==> src/rtl/perf_event_counter.sv <==
// Performance-monitor counter bank: NUM_CH event counters plus a cycle counter,
// with snapshot bank, sticky overflow and a 1-cycle read port. Optional threshold flags under PERF_THRESH_EN.
module perf_event_counter #(
  parameter int NUM_CH   = 4,
  parameter int CNT_W    = 32,
  parameter int SAT_MODE = 0,
  localparam int SEL_W   = $clog2(NUM_CH + 1)
) (
  input  logic              clk_i,
  input  logic              rst_i,
  input  logic              en_i,
  input  logic              clr_i,
  input  logic [NUM_CH-1:0] evt_i,
  input  logic              snap_i,
  input  logic              rd_req_i,
  input  logic [SEL_W-1:0]  rd_sel_i,
  input  logic              rd_snap_i,
  input  logic [CNT_W-1:0]  thresh_i,
  output logic              rd_valid_o,
  output logic [CNT_W-1:0]  rd_data_o,
  output logic [NUM_CH:0]   ovf_o,
  output logic [NUM_CH-1:0] thr_hit_o
);

  localparam logic [CNT_W-1:0] CNT_MAX = '1;

  // Index NUM_CH is the cycle counter; it sees a constant-1 event.
  logic [CNT_W-1:0] cnt_q   [NUM_CH+1];
  logic [CNT_W-1:0] snap_q  [NUM_CH+1];
  logic [CNT_W-1:0] cnt_inc [NUM_CH+1];
  logic [NUM_CH:0]  inc;
  logic [NUM_CH:0]  at_max;
  logic [NUM_CH:0]  ovf_q;

  always_comb begin
    inc = {(NUM_CH + 1){en_i}} & {1'b1, evt_i};
    for (int k = 0; k <= NUM_CH; k++) begin
      at_max[k]  = (cnt_q[k] == CNT_MAX);
      cnt_inc[k] = at_max[k] ? ((SAT_MODE != 0) ? CNT_MAX : '0) : cnt_q[k] + CNT_W'(1);
    end
  end

  // Snapshot captures pre-edge values, so it is independent of clear and increment.
  always_ff @(posedge clk_i or posedge rst_i) begin
    if (rst_i) begin
      for (int k = 0; k <= NUM_CH; k++) begin
        cnt_q[k]  <= '0;
        snap_q[k] <= '0;
      end
      ovf_q <= '0;
    end else begin
      for (int k = 0; k <= NUM_CH; k++) begin
        if (snap_i) snap_q[k] <= cnt_q[k];
        if (clr_i) begin
          cnt_q[k] <= '0;
          ovf_q[k] <= 1'b0;
        end else if (inc[k]) begin
          cnt_q[k] <= cnt_inc[k];
          if (at_max[k]) ovf_q[k] <= 1'b1;
        end
      end
    end
  end

  assign ovf_o = ovf_q;

  // Read port: valid-only, no ready. A request sampled on an edge returns the
  // pre-edge register value with rd_valid_o high for exactly the following cycle.
  logic             sel_ok;
  logic [CNT_W-1:0] rd_word;
  logic             rd_valid_q;
  logic [CNT_W-1:0] rd_data_q;

  always_comb begin
    sel_ok  = (rd_sel_i <= SEL_W'(NUM_CH));
    rd_word = '0;
    if (sel_ok) rd_word = rd_snap_i ? snap_q[rd_sel_i] : cnt_q[rd_sel_i];
  end

  always_ff @(posedge clk_i or posedge rst_i) begin
    if (rst_i) begin
      rd_valid_q <= 1'b0;
      rd_data_q  <= '0;
    end else begin
      rd_valid_q <= rd_req_i;
      if (rd_req_i) rd_data_q <= rd_word;
    end
  end

  assign rd_valid_o = rd_valid_q;
  assign rd_data_o  = rd_data_q;

`ifdef PERF_THRESH_EN
  logic [NUM_CH-1:0] thr_q;

  always_ff @(posedge clk_i or posedge rst_i) begin
    if (rst_i) begin
      thr_q <= '0;
    end else if (clr_i) begin
      thr_q <= '0;
    end else begin
      for (int k = 0; k < NUM_CH; k++) begin
        if (inc[k] && (thresh_i != '0) && (cnt_inc[k] >= thresh_i)) thr_q[k] <= 1'b1;
      end
    end
  end

  assign thr_hit_o = thr_q;
`else
  logic unused_thresh;
  assign unused_thresh = ^thresh_i;
  assign thr_hit_o     = '0;
`endif

endmodule
==> config.mk <==
export PLATFORM = asap7
export DESIGN_NAME = perf_event_counter
export DESIGN_NICKNAME = d
export VERILOG_FILES = /design/src/rtl/perf_event_counter.sv
export SDC_FILE = /design/constraint.sdc
export NUM_CORES = 1
export LEC_CHECK = 0
export ABC_AREA = 1
export BUFFER_PORTS_ARGS = -buffer_cell BUFx2_ASAP7_75t_R
export CAP_MARGIN = 10
export CORE_MARGIN = 1
export CORE_UTILIZATION = 30
export CORNER = BC
export CTS_CLUSTER_SIZE = 14
export DETAILED_ROUTE_END_ITERATION = 10
export PLACE_DENSITY = 0.45
export SETUP_SLACK_MARGIN = 10.0
export SLEW_MARGIN = 20
export SYNTH_ARGS = -nofsm -noshare
export SYNTH_HDL_FRONTEND = slang
export SYNTH_SLANG_ARGS = --single-unit
==> constraint.sdc <==
# times in ps, capacitances in fF
create_clock -name clk_i -period 1255 [get_ports clk_i]
set_input_delay 62.75 -clock clk_i [delete_from_list [all_inputs] [get_ports clk_i]]
set_output_delay 62.75 -clock clk_i [all_outputs]
set_load 2 [all_outputs]
# Word level (Yosys, flattened, before mapping)
# Index checks and enable logic that the tools add are counted.
[totals] latch_bits=0 register_bits=358 out_inout_bits=42 n_memories=0 rom_bits=0 ram_bits=0 elab_cells=84
[op_classes] n_eq_ne=5 magnitude_cmp=2 n_div=0 multipliers=0 mux=38 n_shift=0 add_sub_neg=5 n_reduce_logical=15 bitwise_logic=2
[ops] operator="two-way mux 32 bit" n=21
[ops] operator="binary-select mux 32 bit (select 3 bit)" n=2
[ops] operator="adder 32 x 1 -> 32 bit, second input constant" n=5
[ops] operator="equality test 32 bit, second input constant" n=5
[ops] operator="nonzero test 2 bit" n=10
[ops] operator="two-way mux 1 bit" n=15
[ops] operator="AND reduction 2 bit" n=5
[ops] operator="bitwise AND 5 bit" n=1
[ops] operator=">= comparator 4 bit, second input constant" n=1
[ops] operator="NOT 3 -> 4 bit" n=1
[ops] operator="<= comparator 3 bit, second input constant" n=1

# Logic depth before layout (Yosys ltp)
# Gate-level depths: netlist of run 1.
[logic_depth] word_depth=6 ltp_mapped=10 depth_no_buf=9

# Least setup slack after synthesis of run 1
# Ideal clock, no wire load.
[synth_path] kind="input -> register" startpoint="in en_i" endpoint="reg cnt_q[83] (netlist bit)" setup_time_ps=14.9 t_arrival_ps=188.6 stages=9 required_ps=1240.1 n_path_buf=1 slack_ps=1051.5 cell_sequence="BUFx6f > NAND2x2 > INVx4 > NAND2x2 > NOR2x2 > NAND2x2 > NOR2x2 > AND2x4 > NOR2x2"
[synth_between] elab_chain_cells=2
[synth_lines] item="start, declared" line="11" source="input logic en_i,"
[synth_lines] item="bitwise AND 5 bit" line="36" source="inc = {(NUM_CH + 1){en_i}} & {1'b1, evt_i};"
[synth_lines] item="nonzero test 2 bit (no line)"
[synth_lines] item="end signal, assigned by index" line="58" source="cnt_q[k] <= cnt_inc[k];"
[synth_lines] item="end, declared" line="28" source="logic [CNT_W-1:0] cnt_q [NUM_CH+1];"
# No other way between the ends.
# A chain may end at the register's enable or synchronous reset.

# Worst setup path after layout of run 1
[layout_path] startpoint="in rd_sel_i[0]" endpoint="reg rd_data_q[25] (netlist: rd_data_o[25])"
[layout_between] elab_chain_cells=6 elab_cells_between_ends=10 classes_between="1 x order compare; 8 x mux; 1 x bitwise"
[layout_lines] item="start, declared" line="16" source="input logic [SEL_W-1:0] rd_sel_i,"
[layout_lines] item="NOT 3 -> 4 bit (not written as such)" line="77" source="if (sel_ok) rd_word = rd_snap_i ? snap_q[rd_sel_i] : cnt_q[rd_sel_i];"
[layout_lines] item="binary-select mux 32 bit (select 3 bit)" line="77"
[layout_lines] item="two-way mux 32 bit (not written as such) (2 in series)" line="77"
[layout_lines] item="two-way mux 32 bit" line="77"
[layout_lines] item="two-way mux 32 bit *" line="77"
[layout_lines] item="end signal, assigned" line="86" source="if (rd_req_i) rd_data_q <= rd_word;"
[layout_lines] item="end, declared" line="72" source="logic [CNT_W-1:0] rd_data_q;"
# Mark *: on every way between the ends. The rest lies on a longest branch, timed or not. The select of a mux whose other input is x is not followed.

==> metrics.log, run 1 <==
[metrics] count of distinct cell types in the synthesized netlist: 34
[metrics] fraction of final layout cells with drive strength greater than 1: 10.18%
[metrics] Site Rows: 124
[metrics] Worst IR Drop VDD: 0.001474 V
[metrics] root buffer cell: BUFx8_ASAP7_75t_R
[metrics] clock-pin slew reported for the worst setup and hold paths after clock tree synthesis: 10 ps
[metrics] Cell Area, Placed: 356.7 um^2
[metrics] syn avg cell area: 0.1271 um^2
[metrics] Max Freq: 2824 MHz
[metrics] starting density of the core: 30.15%
[metrics] synth warn: 1
[metrics] share of the synthesized area in the top cell type: 40.03%
[metrics] DR DRC count: 0
[metrics] number of clock buffers inserted by TritonCTS: 29
[metrics] Synth area leader: DFFASRHQNx1_ASAP7_75t_R
[metrics] 1st-iter DRT viols: 447
[metrics] xor/xnor cell area share of the yosys netlist: 0%
[metrics] cell types occupying the most area after synthesis: DFFASRHQNx1_ASAP7_75t_R, NOR2x1_ASAP7_75t_R, AO21x1_ASAP7_75t_R
[metrics] DR WL/cell: 2.876 um
[metrics] complex-gate fraction of the synthesized area: 23.13%
[metrics] post-route clock skew: 8.813 ps
[metrics] dominant combinational cell family by area after synthesis: simple AND/OR/NAND/NOR gates
[metrics] Layout area overhead: 8.442%
[metrics] routed via count: 23963
[metrics] share of synthesized registers carrying an async set or reset: 100.0%
[metrics] simple logic cell fraction of the synthesized area: 29.16%
[metrics] share of total power in the clock network: 49.5%
[metrics] cell area after technology mapping: 339.0 um^2
[metrics] CTS tree: done
[metrics] overall routing resource usage: 8.754%
[metrics] slowest stage cell on the critical path: AND3x1_ASAP7_75t_R
[metrics] total grt overflow: 0
[metrics] number of optimization iterations in the first detailed-route pass: 4
[metrics] worst skew pair latency: 77 ps
[metrics] Final Non-Filler Cells: 3277
[metrics] number of cells after detailed placement: 3240
[metrics] wire length of the first global-routing pass: 13660 um
[metrics] via count of the first global-routing pass: 21165
[metrics] total design power: 0.0007426 W
[metrics] Worst Path Class, Setup: primary input to flip-flop
[metrics] outcome: complete, no violations
[metrics] Net Switching: 0.0002508 W
[metrics] LEAKAGE: 161.9 nW
[metrics] M4 routed wirelength: 498 um
[metrics] largest net degree at the start of global routing: 135
[metrics] adder and majority cell fraction of the synthesized area: 0%
[metrics] CP most frequent cell: BUFx6f_ASAP7_75t_R
[metrics] sink count of the clock tree: 358
[metrics] synthesized instance count: 2668
[metrics] final setup TNS: 0 ps
[metrics] part of the Yosys area used for sequential elements: 40.03%
[metrics] final layout net count: 3013
[metrics] arrival time at the worst endpoint: 411 ps
[metrics] max-capacitance violation count: 0
[metrics] Fin. Hold Viols: 0
[metrics] aggregate routed wire length: 9426 um
[metrics] largest incremental delay on the critical path: 35 ps
[metrics] dpl hpwl: 6881 um
[metrics] internal power component: 0.0004916 W
[metrics] critical path peak fanout: 134
[metrics] part of the power in registers: 34.3%
[metrics] residual antenna-violating net count after detailed routing: 0
[metrics] Final Instance Area: 367.6 um^2
[metrics] I/O pins: 88
[metrics] primary flip-flop cell chosen by synthesis mapping: DFFASRHQNx1_ASAP7_75t_R
[metrics] number of antenna repair diodes: 0
[metrics] number of buffers on the longest clock path: 3
[metrics] Logic pwr share: 16.2%
[metrics] Tcrit/Tclk final: 28.21%
[metrics] kind of start point of the critical path: primary input
[metrics] chip width: 35.62 um
[metrics] endpoint type of the worst setup path: flip-flop
[metrics] power per cell area: 2020 nW/um^2
[metrics] synthesized flop and latch total: 358
[metrics] Max H-tree Level: 1
[metrics] post-CTS setup-driven buffer insertion count: 0
[metrics] most used cells in the layout excluding fill and tap cells: NOR2x1_ASAP7_75t_R, AO21x1_ASAP7_75t_R, DFFASRHQNx1_ASAP7_75t_R, TIEHIx1_ASAP7_75t_R, INVx1_ASAP7_75t_R
[metrics] list of cells traversed by the critical path: BUFx2 -> BUFx6f -> INVx3 -> BUFx6f -> AND3x1 -> BUFx3 -> OA211x2 -> NOR2x1 -> AOI21x1
[metrics] final setup violation count: 0
[metrics] final count of pins violating max slew: 0
[metrics] # resized after CTS: 0
[metrics] DIE AREA: 1269 um^2
[metrics] max-slew headroom at the worst pin: 10.38%
[metrics] vertical extent of the die: 35.62 um
[metrics] Period minus WS final: 354.1 ps
[metrics] number of buffer cells added on primary ports: 51
[metrics] global placer's final weighted congestion: 0.5817
[metrics] worst slew pin tran: 286.8 ps
[metrics] unrepaired setup endpoints after global routing: no
[metrics] commonest non-fill, non-tap cell in the layout: NOR2x1_ASAP7_75t_R
[metrics] class of the most critical hold timing path: primary input to async pin
[metrics] final-layout worst hold slack: 10.66 ps
[metrics] Switching Fraction: 33.77%
[metrics] wire length on M3: 4743 um
[metrics] required time of the worst setup path: 1312 ps
[metrics] core region area: 1125 um^2
[metrics] M2 layer wirelength in the final routing: 4029 um
[metrics] number of vias per cell after detailed routing: 7.312
[cell usage after synthesis (33+ instances only)]
library cell	instances
NOR2x1_ASAP7_75t_R	474
OA21x2_ASAP7_75t_R	55
INVx1_ASAP7_75t_R	286
NOR3x1_ASAP7_75t_R	33
NAND2x1_ASAP7_75t_R	281
DFFASRHQNx1_ASAP7_75t_R	358
AO21x1_ASAP7_75t_R	466
AOI21x1_ASAP7_75t_R	114
BUFx2_ASAP7_75t_R	141
AND2x2_ASAP7_75t_R	72
OAI21x1_ASAP7_75t_R	132
AND3x1_ASAP7_75t_R	83
[cells by family after synthesis]
logic type / count (synthesis)
compound gates: 794
other cells: 2
flops: 358
buf+inv: 462
simple gates: 1052
[final timing paths]
kind | cells after the start | to | startpoint | slack, ps
worst max register to register | 6 | cnt_q[143]$_DFFE_PP0P_ | cnt_q[128]$_DFFE_PP0P_ | 1025
max in group asynchronous | 6 | snap_q[33]$_DFFE_PP0P_ | rst_i | 1045
worst min register to register | 1 | ovf_o[4]$_DFFE_PP0P_ | ovf_o[4]$_DFFE_PP0P_ | 40
worst min-delay path | 3 | rd_data_o[24]$_DFFE_PP0P_ | rst_i | 11
worst max-delay path | 9 | rd_data_o[25]$_DFFE_PP0P_ | rd_sel_i[0] | 901
min in group clk_i | 3 | cnt_q[37]$_DFFE_PP0P_ | evt_i[3] | 13
[per-layer routing]
layer,vias up,track usage [%],part of all wire [%]
M1,8824,-,-
M7,-,0,0
M2,14148,21.80,43
M4,92,1.148,5.3
M3,899,18.43,50
M5,0,0.9583,1.6
M6,0,0,0
[what timing repair did]
action | in CTS | in global routing
endpoints found under the setup margin | 0 | 0
endpoints found under the hold margin | 0 | 15
hold buffers | 0 | 1
[power groups by stage]
stage	Sequential [W]	Clock [W]	Combinational, W
floorplan	0.000261	0	0.0000961
global placement	0.000260	0	0.000117
detailed placement	0.000260	0	0.000118
CTS	0.000255	0.000376	0.000118
global route	0.000255	0.000388	0.000127
finish	0.000255	0.000367	0.000120
[flip-flops by register name, summed over array words and instances (netlist names)]
register / flops
rd_valid_o: 1
rd_data_o: 32
cnt_q: 160
ovf_o: 5
snap_q: 160
[cell type report]
class	instances	area, um^2
fill	5514	756.9
multi-input combinational	1846	177.3
sequential	358	135.7
tie	362	15.83
inverter	294	13.09
tap	311	9.069
clock buffer	29	8.865
timing repair buffer	76	7.684
clock inverter	1	0.1021
[critical path: cells and delay by family]
kind,cells,cell delay (ps)
buffers and inverters,5,118
AND/OR/NAND/NOR,2,47
AO/OA/AOI/OAI,2,44
[per-stage QoR]
step,util [%],worst slack (ps)
6_report,32.69,900.9
5_1_grt,32.69,909.8
4_1_cts,32.52,940.0
3_5_place_dp,31.72,860.7
3_3_place_gp,31.72,866.8
2_1_floorplan,-,506.4
Power figures use the tool's default switching activity.
==> run 2: changes to the inputs <==
clock period = 360 ps   (was 1255 ps; I/O delays follow)
==> metrics.log, run 2 (synthesized netlist as in run 1, its figures left out) <==
[metrics] Fin. Hold Viols: 0 (unchanged)
[metrics] final count of pins violating max slew: 0 (unchanged)
[metrics] via count of the first global-routing pass: 21552 (was 21165)
[metrics] most used cells in the layout excluding fill and tap cells: NOR2x1_ASAP7_75t_R, AO21x1_ASAP7_75t_R, DFFASRHQNx1_ASAP7_75t_R, TIEHIx1_ASAP7_75t_R, INVx1_ASAP7_75t_R (unchanged)
[metrics] Final Non-Filler Cells: 3312 (was 3277)
[metrics] source of the worst register-to-register timing path: cnt_q[129]$_DFFE_PP0P_ (was cnt_q[128]$_DFFE_PP0P_)
[metrics] Worst R2R Path Depth: 7 (was 6)
[metrics] Max Freq: 4468 MHz
[metrics] overall routing resource usage: 8.987% (was 8.754%)
[metrics] number of buffers on the longest clock path: 3 (unchanged)
[metrics] fraction of final layout cells with drive strength greater than 1: 11.23% (was 10.18%)
[metrics] LEAKAGE: 162.8 nW (was 161.9 nW)
[metrics] I/O pins: 88 (unchanged)
[metrics] number of antenna repair diodes: 0 (unchanged)
[metrics] number of clock buffers inserted by TritonCTS: 29 (unchanged)
[metrics] worst reg2reg endpoint: cnt_q[149]$_DFFE_PP0P_ (was cnt_q[143]$_DFFE_PP0P_)
[metrics] Cell Area, Placed: 358.8 um^2 (was 356.7 um^2)
[metrics] clock-pin slew reported for the worst setup and hold paths after clock tree synthesis: 11 ps (was 10 ps)
[metrics] Max H-tree Level: 1 (unchanged)
[metrics] total grt overflow: 0 (unchanged)
[metrics] commonest non-fill, non-tap cell in the layout: NOR2x1_ASAP7_75t_R (unchanged)
[metrics] routed via count: 24557 (was 23963)
[metrics] largest net degree at the start of global routing: 90 (was 135)
[metrics] arrival time at the worst endpoint: 285 ps (was 411 ps)
[metrics] Worst Path Class, Setup: flip-flop to flip-flop (was primary input to flip-flop)
[metrics] number of vias per cell after detailed routing: 7.415 (was 7.312)
[metrics] CTS tree: done (unchanged)
[metrics] max-slew headroom at the worst pin: 31.57% (was 10.38%)
[metrics] DR WL/cell: 2.921 um (was 2.876 um)
[metrics] global placer's final weighted congestion: 0.5751 (was 0.5817)
[metrics] final core area utilization: 32.86% (was 32.69%)
[metrics] total design power: 0.002588 W (was 0.0007426 W)
[metrics] slowest stage cell on the critical path: DFFASRHQNx1_ASAP7_75t_R (was AND3x1_ASAP7_75t_R)
[metrics] power per cell area: 7003 nW/um^2 (was 2020 nW/um^2)
[metrics] hold path start: evt_i[0]
[metrics] Site Rows: 124 (unchanged)
[metrics] DR DRC count: 0 (unchanged)
[metrics] unrepaired setup endpoints after global routing: no (unchanged)
[metrics] number of optimization iterations in the first detailed-route pass: 4 (unchanged)
[metrics] root buffer cell: BUFx8_ASAP7_75t_R (unchanged)
[metrics] post-route clock skew: 9.246 ps (was 8.813 ps)
[metrics] dpl hpwl: 7108 um (was 6881 um)
[metrics] starting density of the core: 30.15% (unchanged)
[metrics] final layout net count: 3048 (was 3013)
[metrics] 1st-iter DRT viols: 527 (was 447)
[metrics] endpoint type of the worst setup path: flip-flop (unchanged)
[metrics] chip width: 35.62 um (unchanged)
[metrics] Period minus WS final: 223.8 ps
[metrics] sink count of the clock tree: 358 (unchanged)
[metrics] residual antenna-violating net count after detailed routing: 0 (unchanged)
[metrics] aggregate routed wire length: 9674 um (was 9426 um)
[metrics] required time of the worst setup path: 421 ps (was 1312 ps)
[metrics] list of cells traversed by the critical path: NOR2x2 -> NAND2x2 -> NOR2x1 -> NAND3x1 -> NOR2x1 -> AO21x1 -> NOR2x1 (was BUFx2 -> BUFx6f -> INVx3 -> BUFx6f -> AND3x1 -> BUFx3 -> OA211x2 -> NOR2x1 -> AOI21x1)
[metrics] # resized after CTS: 0 (unchanged)
[metrics] Final Instance Area: 369.6 um^2 (was 367.6 um^2)
[metrics] r2r setup slk: 136 ps (was 1025 ps)
[metrics] vertical extent of the die: 35.62 um (unchanged)
[metrics] final setup violation count: 0 (unchanged)
[metrics] CP most frequent cell: NOR2x1_ASAP7_75t_R (was BUFx6f_ASAP7_75t_R)
[metrics] Tcrit/Tclk final: 62.17%
[metrics] hold path cells: 4
[metrics] number of cells after detailed placement: 3257 (was 3240)
[metrics] worst slew pin tran: 219.0 ps (was 286.8 ps)
[metrics] number of buffer cells added on primary ports: 51 (unchanged)
[metrics] outcome: complete, no violations (unchanged)
[metrics] core region area: 1125 um^2 (unchanged)
[metrics] largest incremental delay on the critical path: 63 ps (was 35 ps)
[metrics] final setup TNS: 0 ps (unchanged)
[metrics] wire length of the first global-routing pass: 13950 um (was 13660 um)
[metrics] end point of the worst hold path: cnt_q[129]$_DFFE_PP0P_
[metrics] kind of start point of the critical path: flip-flop (was primary input)
[metrics] class of the most critical hold timing path: primary input to flip-flop (was primary input to async pin)
[metrics] Layout area overhead: 9.005% (was 8.442%)
[metrics] critical path peak fanout: 8 (was 134)
[metrics] max-capacitance violation count: 0 (unchanged)
[metrics] worst skew pair latency: 79 ps (was 77 ps)
[metrics] DIE AREA: 1269 um^2 (unchanged)
[metrics] Worst IR Drop VDD: 0.003975 V (was 0.001474 V)
[run 2: worst max-delay path by stage]
stage                                   to                    from  slack (ps)  depth (start not counted)
floorplan             cnt_q[0]$_DFFE_PP0P_                   rst_i         119                          1
global placement    cnt_q[115]$_DFFE_PP0P_                    en_i         115                          7
detailed placement  cnt_q[115]$_DFFE_PP0P_                    en_i         114                          7
CTS                 cnt_q[149]$_DFFE_PP0P_  cnt_q[129]$_DFFE_PP0P_         138                          7
global route        cnt_q[149]$_DFFE_PP0P_  cnt_q[129]$_DFFE_PP0P_         128                          7
finish              cnt_q[149]$_DFFE_PP0P_  cnt_q[129]$_DFFE_PP0P_         136                          7
[run 2: layout make-up]
cell class | count | area, um^2
clock buffer | 29 | 8.865
inverter | 294 | 13.17
timing repair buffer | 111 | 9.521
multi-input combinational | 1846 | 177.3
clock inverter | 1 | 0.1021
tie | 362 | 15.83
fill | 5580 | 755.0
tap | 311 | 9.069
sequential | 358 | 135.7
[run 2: through the flow]
stage	hold slack (ps)	setup slack [ps]
6_report	7.042	136.2
5_1_grt	2.200	128.3
4_1_cts	0.08411	137.6
3_5_place_dp	27.19	113.6
3_3_place_gp	32.06	115.0
2_1_floorplan	8.028	119.2
[run 2: critical path, delay by kind of cell (launching register included)]
| kind | cells | cell delay [ps] |
|---|---|---|
| simple gates | 6 | 123 |
| compound gates | 1 | 20 |
| flops | 1 | 63 |
[run 2: timing repair]
item,4_1_cts,5_1_grt
hold buffers,25,0
endpoints found under the hold margin,204,0
setup buffers,0,0
[run 2: where the power goes]
part / switching (W) / total, W / leakage, nW / internal [W]
Clock: 0.000577 / 0.00128 / 9.02 / 0.000705
Sequential: 0.0000112 / 0.000889 / 36.2 / 0.000878
Combinational: 0.000291 / 0.000417 / 118 / 0.000126
Total: 0.000879 / 0.00259 / 163 / 0.00171
[run 2: layer usage]
layer / track usage (%) / wire, um
M7: 0 / 0
M6: 0 / 0
M5: 0.9552 / 145
M4: 1.106 / 516
M3: 18.91 / 4877
M2: 22.49 / 4134
==> run 3: changes to the inputs <==
clock period = 235 ps   (was 360 ps; I/O delays follow)
==> metrics.log, run 3 (synthesized netlist as in run 1, its figures left out) <==
[metrics] kind of start point of the critical path: flip-flop (unchanged)
[metrics] Worst Path Class, Setup: flip-flop to flip-flop (unchanged)
[metrics] total design power: 0.004016 W (was 0.002588 W)
[metrics] Max Freq: 4645 MHz (was 4468 MHz)
[metrics] clock-pin slew reported for the worst setup and hold paths after clock tree synthesis: 12 ps (was 11 ps)
[metrics] 1st-iter DRT viols: 556 (was 527)
[metrics] Post-Place Worst Slack: 25.21 ps (was 113.6 ps)
[metrics] dpl hpwl: 7494 um (was 7108 um)
[metrics] DR DRC count: 0 (unchanged)
[metrics] Tcrit/Tclk final: 91.62% (was 62.17%)
[metrics] sink count of the clock tree: 358 (unchanged)
[metrics] number of buffers on the longest clock path: 3 (unchanged)
[metrics] final count of pins violating max slew: 0 (unchanged)
[metrics] Max H-tree Level: 1 (unchanged)
[metrics] aggregate routed wire length: 9865 um (was 9674 um)
[metrics] global placer's final weighted congestion: 0.5982 (was 0.5751)
[metrics] vertical extent of the die: 35.62 um (unchanged)
[metrics] routed via count: 24741 (was 24557)
[metrics] residual antenna-violating net count after detailed routing: 0 (unchanged)
[metrics] list of cells traversed by the critical path: NOR2x2 -> NAND2x2 -> NOR3x1 -> NAND2x1 -> OA21x2 -> OA21x2 (was NOR2x2 -> NAND2x2 -> NOR2x1 -> NAND3x1 -> NOR2x1 -> AO21x1 -> NOR2x1)
[metrics] worst skew pair latency: 78 ps (was 79 ps)
[metrics] total grt overflow: 0 (unchanged)
[metrics] most used cells in the layout excluding fill and tap cells: NOR2x1_ASAP7_75t_R, AO21x1_ASAP7_75t_R, DFFASRHQNx1_ASAP7_75t_R, TIEHIx1_ASAP7_75t_R, INVx1_ASAP7_75t_R (unchanged)
[metrics] core region area: 1125 um^2 (unchanged)
[metrics] fin worst setup slack: 19.70 ps (was 136.2 ps)
[metrics] DIE AREA: 1269 um^2 (unchanged)
[metrics] number of optimization iterations in the first detailed-route pass: 4 (unchanged)
[metrics] number of vias per cell after detailed routing: 7.287 (was 7.415)
[metrics] number of antenna repair diodes: 0 (unchanged)
[metrics] commonest non-fill, non-tap cell in the layout: NOR2x1_ASAP7_75t_R (unchanged)
[metrics] Site Rows: 124 (unchanged)
[metrics] chip width: 35.62 um (unchanged)
[metrics] Worst R2R Path Depth: 6 (was 7)
[metrics] CP most frequent cell: OA21x2_ASAP7_75t_R (was NOR2x1_ASAP7_75t_R)
[metrics] endpoint type of the worst setup path: flip-flop (unchanged)
[metrics] max-capacitance violation count: 0 (unchanged)
[metrics] Fin. Hold Viols: 0 (unchanged)
[metrics] Period minus WS final: 215.3 ps (was 223.8 ps)
[metrics] class of the most critical hold timing path: primary input to flip-flop (unchanged)
[metrics] largest incremental delay on the critical path: 57 ps (was 63 ps)
[metrics] CTS tree: done (unchanged)
[metrics] hold path cells: 7 (was 4)
[metrics] fraction of final layout cells with drive strength greater than 1: 13.62% (was 11.23%)
[metrics] post-route clock skew: 8.538 ps (was 9.246 ps)
[metrics] number of buffer cells added on primary ports: 51 (unchanged)
[metrics] via count of the first global-routing pass: 21851 (was 21552)
[metrics] wire length of the first global-routing pass: 14200 um (was 13950 um)
[metrics] root buffer cell: BUFx8_ASAP7_75t_R (unchanged)
[metrics] Worst IR Drop VDD: 0.007908 V (was 0.003975 V)
[metrics] max-slew headroom at the worst pin: 41.36% (was 31.57%)
[metrics] final core area utilization: 33.57% (was 32.86%)
[metrics] required time of the worst setup path: 298 ps (was 421 ps)
[metrics] number of clock buffers inserted by TritonCTS: 29 (unchanged)
[metrics] slowest stage cell on the critical path: DFFASRHQNx1_ASAP7_75t_R (unchanged)
[metrics] power per cell area: 10640 nW/um^2 (was 7003 nW/um^2)
[metrics] DR WL/cell: 2.906 um (was 2.921 um)
[metrics] outcome: complete, no violations (unchanged)
[metrics] final setup violation count: 0 (unchanged)
[metrics] starting density of the core: 30.15% (unchanged)
[metrics] largest net degree at the start of global routing: 72 (was 90)
[metrics] overall routing resource usage: 9.165% (was 8.987%)
[metrics] final-layout worst hold slack: 5.964 ps (was 7.042 ps)
[metrics] critical path peak fanout: 8 (unchanged)
[metrics] final setup TNS: 0 ps (unchanged)
[metrics] worst slew pin tran: 187.7 ps (was 219.0 ps)
[metrics] final layout net count: 3130 (was 3048)
[metrics] I/O pins: 88 (unchanged)
[metrics] arrival time at the worst endpoint: 278 ps (was 285 ps)
[metrics] LEAKAGE: 171.9 nW (was 162.8 nW)
[metrics] unrepaired setup endpoints after global routing: no (unchanged)
[metrics] Layout area overhead: 11.34% (was 9.005%)
-- run 3: per-stage QoR --
| stage | instance area [um^2] | instances |
|---|---|---|
| floorplan | 354.8 | 3028 |
| global placement | 365.4 | 3325 |
| detailed placement | 365.4 | 3325 |
| CTS | 377.5 | 3395 |
| global route | 377.5 | 3395 |
| finish | 377.5 | 3395 |
-- run 3: final cells by class --
class | count | area, um^2
tap | 311 | 9.069
sequential | 358 | 135.7
tie | 362 | 15.83
fill | 5521 | 747.1
timing repair buffer | 193 | 17.29
multi-input combinational | 1846 | 177.3
clock inverter | 2 | 0.2479
clock buffer | 29 | 8.865
inverter | 294 | 13.17
-- run 3: final timing paths --
path | startpoint | slack [ps] | endpoint
max in group asynchronous | rst_i | 142 | snap_q[99]$_DFFE_PP0P_
setup / recovery | cnt_q[128]$_DFFE_PP0P_ | 20 | cnt_q[143]$_DFFE_PP0P_
hold / removal | evt_i[1] | 6 | cnt_q[127]$_DFFE_PP0P_
setup reg to reg | cnt_q[128]$_DFFE_PP0P_ | 20 | cnt_q[143]$_DFFE_PP0P_
min in group asynchronous | rst_i | 11 | snap_q[146]$_DFFE_PP0P_
hold reg to reg | ovf_o[4]$_DFFE_PP0P_ | 40 | ovf_o[4]$_DFFE_PP0P_
-- run 3: layer usage --
metal	track usage (%)	wire length, um
M2	22.83	4248
M3	19.29	4929
M6	0	0
M4	1.383	562
M7	0	0
M5	0.7918	124
-- run 3: critical path: cells and delay by family (launching register included) --
kind	cells	cell delay (ps)
AOI/OAI and AO/OA	2	34
DFF	1	57
and+or+nand+nor	4	105
-- run 3: power breakdown --
part | total [W] | switching, W | internal, W
combinational | 0.000664 | 0.000455 | 0.000209
sequential | 0.00136 | 0.0000162 | 0.00134
clock | 0.00199 | 0.000901 | 0.00109
-- run 3: timing repair --
action	4_1_cts	5_1_grt
setup buffers	0	0
hold buffers	39	0
hold endpoints to repair	312	0
